[src/rtl/frame_seq_ctrl_if.sv]
//============================================================================
// Module      : frame_seq_ctrl_if
// Description : Pixel stream bundle for the frame sequencer. Carries the
//               input gray-pixel stream (s_*) and the output edge-pixel
//               stream with row/frame markers (m_*).
//               Modports:
//                 master - stream endpoint outside the sequencer
//                          (drives s_valid/s_data/m_ready)
//                 slave  - the sequencer itself
//                          (drives s_ready/m_valid/m_data/m_eol/m_eof)
// Revision    : 1.0 - initial release
//============================================================================
`default_nettype none

interface frame_seq_ctrl_if #(
    parameter int PIX_W = 8
) ();
    logic             s_valid;
    logic             s_ready;
    logic [PIX_W-1:0] s_data;
    logic             m_valid;
    logic             m_ready;
    logic [PIX_W-1:0] m_data;
    logic             m_eol;
    logic             m_eof;

    modport master (
        output s_valid, s_data, m_ready,
        input  s_ready, m_valid, m_data, m_eol, m_eof
    );

    modport slave (
        input  s_valid, s_data, m_ready,
        output s_ready, m_valid, m_data, m_eol, m_eof
    );
endinterface

`default_nettype wire

[src/rtl/frame_seq_ctrl.sv]
//============================================================================
// Module      : frame_seq_ctrl
// Description : Frame-level sequencer for the edge-detection core. Loads one
//               full frame into the core (dlay=1), primes the core pipeline,
//               then drains one full frame of edge pixels (dlay=0) onto a
//               registered valid/ready stream with eol/eof markers.
//               Back-pressure toward the core is applied through core_en.
// Ports       : clk, rst_n (async, active low)
//               start/busy/done   - frame control
//               sif (slave)       - s_* input stream, m_* output stream
//               dlay/core_en/core_din/core_dou - core phase, enable, data
//               stall_cnt         - stall/starvation cycle counter
// Option      : FRAME_SEQ_STALL_CNT_EN - when defined, stall_cnt counts LOAD
//               cycles without input and OUT cycles with output blocked
//               (saturating, cleared on accepted start); otherwise it is 0.
// Revision    : 1.0 - initial release
//============================================================================
`default_nettype none

module frame_seq_ctrl #(
    parameter int IMG_W    = 800,
    parameter int IMG_H    = 600,
    parameter int PIX_W    = 8,
    parameter int PIPE_LAT = 2
) (
    input  wire logic             clk,
    input  wire logic             rst_n,
    input  wire logic             start,
    output logic                  busy,
    output logic                  done,
    output logic                  dlay,
    output logic                  core_en,
    output logic [PIX_W-1:0]      core_din,
    input  wire logic [PIX_W-1:0] core_dou,
    output logic [31:0]           stall_cnt,
    frame_seq_ctrl_if.slave       sif
);

    localparam int c_COL_W = (IMG_W > 1) ? $clog2(IMG_W) : 1;
    localparam int c_ROW_W = (IMG_H > 1) ? $clog2(IMG_H) : 1;
    localparam int c_PL_W  = (PIPE_LAT > 1) ? $clog2(PIPE_LAT) : 1;

    localparam logic [c_COL_W-1:0] c_COL_LAST = c_COL_W'(IMG_W - 1);
    localparam logic [c_ROW_W-1:0] c_ROW_LAST = c_ROW_W'(IMG_H - 1);
    localparam logic [c_PL_W-1:0]  c_PL_LAST  = c_PL_W'((PIPE_LAT > 0) ? PIPE_LAT - 1 : 0);

    typedef enum logic [2:0] {
        S_IDLE  = 3'd0,
        S_LOAD  = 3'd1,
        S_PRIME = 3'd2,
        S_OUT   = 3'd3,
        S_DONE  = 3'd4
    } state_t;

    state_t             r_state;
    state_t             w_state_nxt;

    logic [c_COL_W-1:0] r_col;
    logic [c_ROW_W-1:0] r_row;
    logic [c_PL_W-1:0]  r_pcnt;
    logic [PIX_W-1:0]   r_din;
    logic               r_m_valid;
    logic [PIX_W-1:0]   r_m_data;
    logic               r_m_eol;
    logic               r_m_eof;
    // Set once the last pixel of the frame has been pulled out of the core;
    // stops further core advancement while that pixel waits for its handshake.
    logic               r_all_taken;

    logic               w_s_ready;
    logic               w_in_hs;
    logic               w_last_pos;
    logic               w_out_take;
    logic               w_out_hs;

    assign w_in_hs    = (r_state == S_LOAD) && sif.s_valid;
    assign w_last_pos = (r_col == c_COL_LAST) && (r_row == c_ROW_LAST);
    // The output register may accept a new pixel when it is empty or is
    // being emptied this cycle; the core advances exactly then.
    assign w_out_take = (r_state == S_OUT) && !r_all_taken && (!r_m_valid || sif.m_ready);
    assign w_out_hs   = r_m_valid && sif.m_ready;

    //------------------------------------------------------------------------
    // State register
    //------------------------------------------------------------------------
    always_ff @(posedge clk or negedge rst_n) begin
        if (!rst_n) begin
            r_state <= S_IDLE;
        end else begin
            r_state <= w_state_nxt;
        end
    end

    //------------------------------------------------------------------------
    // Next state and phase outputs
    //------------------------------------------------------------------------
    always_comb begin
        w_state_nxt = r_state;
        busy        = 1'b0;
        done        = 1'b0;
        dlay        = 1'b1;
        w_s_ready   = 1'b0;
        core_en     = 1'b0;
        case (r_state)
            S_IDLE: begin
                if (start) begin
                    w_state_nxt = S_LOAD;
                end
            end
            S_LOAD: begin
                busy      = 1'b1;
                w_s_ready = 1'b1;
                core_en   = sif.s_valid;
                if (w_in_hs && w_last_pos) begin
                    w_state_nxt = (PIPE_LAT == 0) ? S_OUT : S_PRIME;
                end
            end
            S_PRIME: begin
                busy    = 1'b1;
                dlay    = 1'b0;
                core_en = 1'b1;
                if (r_pcnt == c_PL_LAST) begin
                    w_state_nxt = S_OUT;
                end
            end
            S_OUT: begin
                busy    = 1'b1;
                dlay    = 1'b0;
                core_en = w_out_take;
                if (w_out_hs && r_m_eof) begin
                    w_state_nxt = S_DONE;
                end
            end
            S_DONE: begin
                dlay        = 1'b0;
                done        = 1'b1;
                w_state_nxt = S_IDLE;
            end
            default: begin
                w_state_nxt = S_IDLE;
            end
        endcase
    end

    //------------------------------------------------------------------------
    // Position counters, core input hold and registered output stage
    //------------------------------------------------------------------------
    always_ff @(posedge clk or negedge rst_n) begin
        if (!rst_n) begin
            r_col       <= '0;
            r_row       <= '0;
            r_pcnt      <= '0;
            r_din       <= '0;
            r_m_valid   <= 1'b0;
            r_m_data    <= '0;
            r_m_eol     <= 1'b0;
            r_m_eof     <= 1'b0;
            r_all_taken <= 1'b0;
        end else begin
            case (r_state)
                S_IDLE: begin
                    if (start) begin
                        r_col       <= '0;
                        r_row       <= '0;
                        r_pcnt      <= '0;
                        r_all_taken <= 1'b0;
                    end
                end
                S_LOAD: begin
                    if (w_in_hs) begin
                        r_din <= sif.s_data;
                        if (w_last_pos) begin
                            r_col <= '0;
                            r_row <= '0;
                        end else if (r_col == c_COL_LAST) begin
                            r_col <= '0;
                            r_row <= r_row + 1'b1;
                        end else begin
                            r_col <= r_col + 1'b1;
                        end
                    end
                end
                S_PRIME: begin
                    r_pcnt <= (r_pcnt == c_PL_LAST) ? '0 : r_pcnt + 1'b1;
                end
                S_OUT: begin
                    if (w_out_take) begin
                        r_m_valid <= 1'b1;
                        r_m_data  <= core_dou;
                        r_m_eol   <= (r_col == c_COL_LAST);
                        r_m_eof   <= w_last_pos;
                        if (w_last_pos) begin
                            r_col       <= '0;
                            r_row       <= '0;
                            r_all_taken <= 1'b1;
                        end else if (r_col == c_COL_LAST) begin
                            r_col <= '0;
                            r_row <= r_row + 1'b1;
                        end else begin
                            r_col <= r_col + 1'b1;
                        end
                    end else if (w_out_hs) begin
                        r_m_valid <= 1'b0;
                    end
                end
                S_DONE: begin
                    r_m_valid   <= 1'b0;
                    r_m_eol     <= 1'b0;
                    r_m_eof     <= 1'b0;
                    r_all_taken <= 1'b0;
                end
                default: begin
                    r_m_valid <= 1'b0;
                end
            endcase
        end
    end

    // The accepted pixel reaches the core in its handshake cycle; the
    // register holds it afterwards so core_din stays stable between pixels.
    assign core_din    = w_in_hs ? sif.s_data : r_din;

    assign sif.s_ready = w_s_ready;
    assign sif.m_valid = r_m_valid;
    assign sif.m_data  = r_m_data;
    assign sif.m_eol   = r_m_eol;
    assign sif.m_eof   = r_m_eof;

    //------------------------------------------------------------------------
    // Stall / starvation counter
    //------------------------------------------------------------------------
`ifdef FRAME_SEQ_STALL_CNT_EN
    logic [31:0] r_stall;
    logic        w_stall_ev;

    assign w_stall_ev = ((r_state == S_LOAD) && !sif.s_valid) ||
                        ((r_state == S_OUT) && r_m_valid && !sif.m_ready);

    always_ff @(posedge clk or negedge rst_n) begin
        if (!rst_n) begin
            r_stall <= '0;
        end else if ((r_state == S_IDLE) && start) begin
            r_stall <= '0;
        end else if (w_stall_ev && (r_stall != 32'hFFFF_FFFF)) begin
            r_stall <= r_stall + 32'd1;
        end
    end

    assign stall_cnt = r_stall;
`else
    assign stall_cnt = '0;
`endif

endmodule

`default_nettype wire

[src/flat_wrapper.sv]
// flat-port wrapper written by rule: the top's interface ports become plain ports
module frame_seq_ctrl_flat 
#(
    parameter int IMG_W    = 800,
    parameter int IMG_H    = 600,
    parameter int PIX_W    = 8,
    parameter int PIPE_LAT = 2
)
  (clk, rst_n, start, busy, done, dlay, core_en, core_din, core_dou, stall_cnt, sif_s_valid, sif_s_data, sif_m_ready, sif_s_ready, sif_m_valid, sif_m_data, sif_m_eol, sif_m_eof);
  frame_seq_ctrl_if #(.PIX_W(PIX_W)) sif_i ();
  input  wire logic clk;
  input  wire logic rst_n;
  input  wire logic start;
  output logic busy;
  output logic done;
  output logic dlay;
  output logic core_en;
  output logic [PIX_W-1:0] core_din;
  input  wire logic [PIX_W-1:0] core_dou;
  output logic [31:0] stall_cnt;
  input wire logic [$bits(sif_i.s_valid)-1:0] sif_s_valid;
  input wire logic [$bits(sif_i.s_data)-1:0] sif_s_data;
  input wire logic [$bits(sif_i.m_ready)-1:0] sif_m_ready;
  output wire logic [$bits(sif_i.s_ready)-1:0] sif_s_ready;
  output wire logic [$bits(sif_i.m_valid)-1:0] sif_m_valid;
  output wire logic [$bits(sif_i.m_data)-1:0] sif_m_data;
  output wire logic [$bits(sif_i.m_eol)-1:0] sif_m_eol;
  output wire logic [$bits(sif_i.m_eof)-1:0] sif_m_eof;
  assign sif_i.s_valid = sif_s_valid;
  assign sif_i.s_data = sif_s_data;
  assign sif_i.m_ready = sif_m_ready;
  assign sif_s_ready = sif_i.s_ready;
  assign sif_m_valid = sif_i.m_valid;
  assign sif_m_data = sif_i.m_data;
  assign sif_m_eol = sif_i.m_eol;
  assign sif_m_eof = sif_i.m_eof;
  frame_seq_ctrl #(.IMG_W(IMG_W), .IMG_H(IMG_H), .PIX_W(PIX_W), .PIPE_LAT(PIPE_LAT)) u_core (.clk(clk), .rst_n(rst_n), .start(start), .busy(busy), .done(done), .dlay(dlay), .core_en(core_en), .core_din(core_din), .core_dou(core_dou), .stall_cnt(stall_cnt), .sif(sif_i));
endmodule
[config.mk]
export PLATFORM = ihp-sg13g2
export DESIGN_NAME = frame_seq_ctrl_flat
export DESIGN_NICKNAME = d
export VERILOG_FILES = /design/src/rtl/frame_seq_ctrl_if.sv /design/src/rtl/frame_seq_ctrl.sv /design/src/flat_wrapper.sv
export SDC_FILE = /design/constraint.sdc
export NUM_CORES = 1
export LEC_CHECK = 0
export ABC_AREA = 1
export BUFFER_PORTS_ARGS = -buffer_cell sg13g2_buf_2
export CAP_MARGIN = 20
export CORE_ASPECT_RATIO = 1.25
export CORE_MARGIN = 30
export CORE_UTILIZATION = 36
export CTS_CLUSTER_SIZE = 7
export DETAILED_ROUTE_END_ITERATION = 16
export HOLD_SLACK_MARGIN = 0.15
export SLEW_MARGIN = 0
export SYNTH_ARGS = -nofsm -noshare
export SYNTH_HDL_FRONTEND = slang
export SYNTH_SLANG_ARGS = --single-unit
[constraint.sdc]
create_clock -name clk -period 3.5 [get_ports clk]
set_clock_uncertainty 0.05 [all_clocks]
set_input_delay 0.35 -clock clk [delete_from_list [all_inputs] [get_ports clk]]
set_output_delay 0.35 -clock clk [all_outputs]
set_load 0.02 [all_outputs]
==> summary.md <==
| Metric | Value |
|---|---|
| Status | finished clean |
| CP endpoint | core_en |
| Main combinational cell family by area after synthesis | simple AND/OR/NAND/NOR gates |
| Area fraction in compound gates after synthesis | 6.843% |
| Comb pwr share | 37.0% |
| P_int | 0.001245 W |
| Distinct cells, synth | 22 |
| Ys flop type | dfrbpq_1 |
| Layout Area Growth over Synthesis | 13.85% |
| LEAKAGE | 444.7 nW |
| Worst-Margin Slew | 0.3024 ns |
| Slew headroom | 87.94% |
| Finished Layout Cells | 345 |
| Switching Share | 31.57% |
| Max-cap violations | 0 |
| Largest delay share family, worst path | simple AND/OR/NAND/NOR gates |
| Crit path depth | 9 |
| CTS Hold Buffers Added | 0 |
| RePlAce Congestion | 0.5461 |
| Synth area leaders | dfrbpq_1, mux2_1, buf_1, nand2_1, nor2_1 |
| Worst-Skew Late Latency | 0.23 ns |
| HPWL Detailed | 7.228 mm |
| CTS clk-pin slew, worst paths | 0.04 ns |
| Worst setup margin | 1.620 ns |
| Worst r2r src | u_core.r_state[0] |
| XOR/XNOR share of the synthesized area | 0% |
| Simple-gate area share of the yosys netlist | 22.08% |
| DRT Metal2 WL | 3.869 mm |
| Crit-path cells | nand2_2 -> nor2_2 -> inv_2 -> nor2_1 -> inv_1 -> nand2_2 -> inv_2 -> o21ai_1 -> buf_2 |
| Fmax | 0.5320 GHz |
| Vias per inst | 5.397 |
| Antenna violations before repair | 0 |
| Power Total | 0.001820 W |
| Residual DRC | 0 |
| Buf/Inv on CP | 4 |
| Clock Path Buffers | 2 |
| Max Slew Vio Count | 0 |
| Fin crit share | 53.70% |
| Crit path from | u_core.r_state[0] |
| Endpoint type of the worst setup path | output port |
| DR WL Metal4 | 164 microns |
| Mux share of post-synthesis cell area | 10.08% |
| CP Data Arrival Time | 1.48 ns |
| Fill count | 751 |
| Final Hold Vio Count | 0 |
| Cell Pwr Density | 370.0 nW/um^2 |
| R2R depth | 10 |
| Die width | 158 microns |
| Setup-failing EPs final | 0 |
| Slowest-stage cell, CP | dfrbpq_1 |
| Crit path kind | flop to output port |
| CTS sink cnt | 44 |
| TritonCTS Buffers | 9 |
| Type of the worst min-delay path | flop to flop |
| Post-CTS Setup Inserts | 0 |
| NumNets Final | 364 |
| Fin crit period | 1.880 ns |
| Total congestion overflow | 0 |
| Post-cts sizing count | 0 |
| Max-fanout violation count | 0 |
| Slowest stage delay, CP | 0.29 ns |
| Number of global-route vias before repair | 1,985 |
| Flops & latches, synth | 44 |
| Chip Height | 182.5 microns |
| Worst Path Required | 3.10 ns |
| Num ports | 77 |
| Dpl cells | 332 |
| Synth Instances | 281 |
| Clock share of power | 11.5% |
| Pre-Repair DR Iteration Count | 4 |
| Synth Area per Inst | 15.38 sq um |
| Worst VDD drop | 2341 uV |
| Cell with the most instances after synthesis | dfrbpq_1 |
| Pre-CTS setup slack | 1.825 ns |
| Startpoint types | flop |
| Share of cells above drive strength 1 | 23.77% |
| Reg2reg end | u_core.r_row[8] |
| IO buf count | 44 |
| Site Rows | 32 |
| R2r setup slk | 1.96 ns |
| ANT nets after route | 0 |
| Well tap count | 0 |
| Syn. warnings | 1 |
| Worst Path Max Fanout | 7 |
| TritonCTS clock tree | done |
| NetSw | 0.0005747 W |
| H-Tree Level Count | 3 |
| Post-synthesis instance area | 4322 sq um |
| Root Buffer | buf_4 |
| Synth area leader | dfrbpq_1 |
| Seq/Total Area, Yosys | 49.87% |
| # diodes | 0 |
| Post-route setup TNS | 0 ns |
| WL/cell | 24.70 microns |
| Core area | 11,790 sq um |
| Most frequent cells after synthesis | dfrbpq_1, inv_1, buf_1 |
| Area fraction of the dominant cell type after synthesis | 49.87% |
| Starting Density | 36.67% |
| Initial DRC count | 63 |
| RSZ-0062 raised after global routing | false |
| Metal3 wire length | 4.488 mm |
| Die area | 28,840 sq um |
| Drt total wl | 8.522 mm |
| Via count | 1,862 |
| First-pass GRT wire length | 12.84 mm |
| GRT Overall Usage | 4.071% |
| Largest net degree at the start of global routing | 9 |
| Register share of total power | 51.6% |
==> worst min-delay path: stages, from the launching register on <==
cell and delay [ns]:
dfrbpq_1 0.18, a21oi_1 0.05, nor2_1 0.04
==> metal layers <==
| metal | vias up | global-route usage, % | part of all wire [%] |
|---|---|---|---|
| Metal1 | 1008 | - | - |
| Metal3 | 15 | 7.239 | 53 |
| Metal2 | 839 | 9.202 | 45 |
| Metal4 | 0 | 0 | 1.9 |
| Metal5 | - | 0 | 0 |
==> final cells by class <==
| class | instances | area, sq um | share of cell area (%) |
|---|---|---|---|
| Sequential cell | 44 | 2156 | 43.81 |
| Inverter | 38 | 223.2 | 4.535 |
| Multi-Input combinational cell | 164 | 1686 | 34.26 |
| Clock inverter | 4 | 21.77 | 0.4425 |
| Tie cell | 32 | 232.2 | 4.720 |
| Timing Repair Buffer | 54 | 471.7 | 9.587 |
| Clock buffer | 9 | 130.6 | 2.655 |
==> state kept, by name (all words and copies together), names as in the netlist <==
name,cells
u_core.r_all_taken,1
u_core.r_col,10
u_core.r_din,8
u_core.r_pcnt,1
u_core.r_row,10
u_core.r_state,3
u_core.sif.m_data,8
u_core.sif.m_eof,1
u_core.sif.m_eol,1
u_core.sif.m_valid,1
==> placed cells by master, fill, tap and decap left out, types with 10 or more instances in the layout <==
cell	n
mux2_1	24
dfrbpq_1	44
buf_2	44
inv_1	37
nor2_1	27
o21ai_1	11
a21oi_1	20
nand2_1	28
buf_1	10
nor2_2	10
tielo	32
nand3_1	13
==> logic make-up after synthesis <==
group,after synthesis
and+or+nand+nor,108
DFF,44
buffers and inverters,72
AOI/OAI and AO/OA,32
muxes,24
other,1
==> stage by stage <==
stage	area [sq um]	hold slack, ns	utilization (%)
2_1_floorplan	4547	0.2170	-
3_3_place_gp	4768	0.2333	40.46
3_5_place_dp	4768	0.2349	40.46
4_1_cts	4921	0.2428	41.75
5_1_grt	4921	0.2423	41.75
6_report	4921	0.2497	41.75
==> how the worst min path moves through the flow <==
stage	start	endpoint	slack, ns	cells past startpoint
final	u_core.r_col[3]	u_core.r_col[3]	0.25	2
after global routing	sif_s_data[7]	u_core.r_din[7]	0.24	2
after CTS	core_dou[4]	u_core.sif.m_data[4]	0.24	2
after detailed placement	u_core.r_col[3]	u_core.r_col[3]	0.23	2
after global placement	u_core.r_col[3]	u_core.r_col[3]	0.23	2
after floorplan	u_core.r_col[3]	u_core.r_col[3]	0.22	2
==> power by group through the flow <==
stage                     Clock, W  Combinational (W)  Sequential (W)
after floorplan                  0           0.000443        0.000965
after global placement           0           0.000680        0.000944
after detailed placement         0           0.000679        0.000949
after CTS                 0.000216           0.000686        0.000939
after global routing      0.000233           0.000749        0.000950
final                     0.000209           0.000673        0.000939
(Power assumes the default switching activity.)
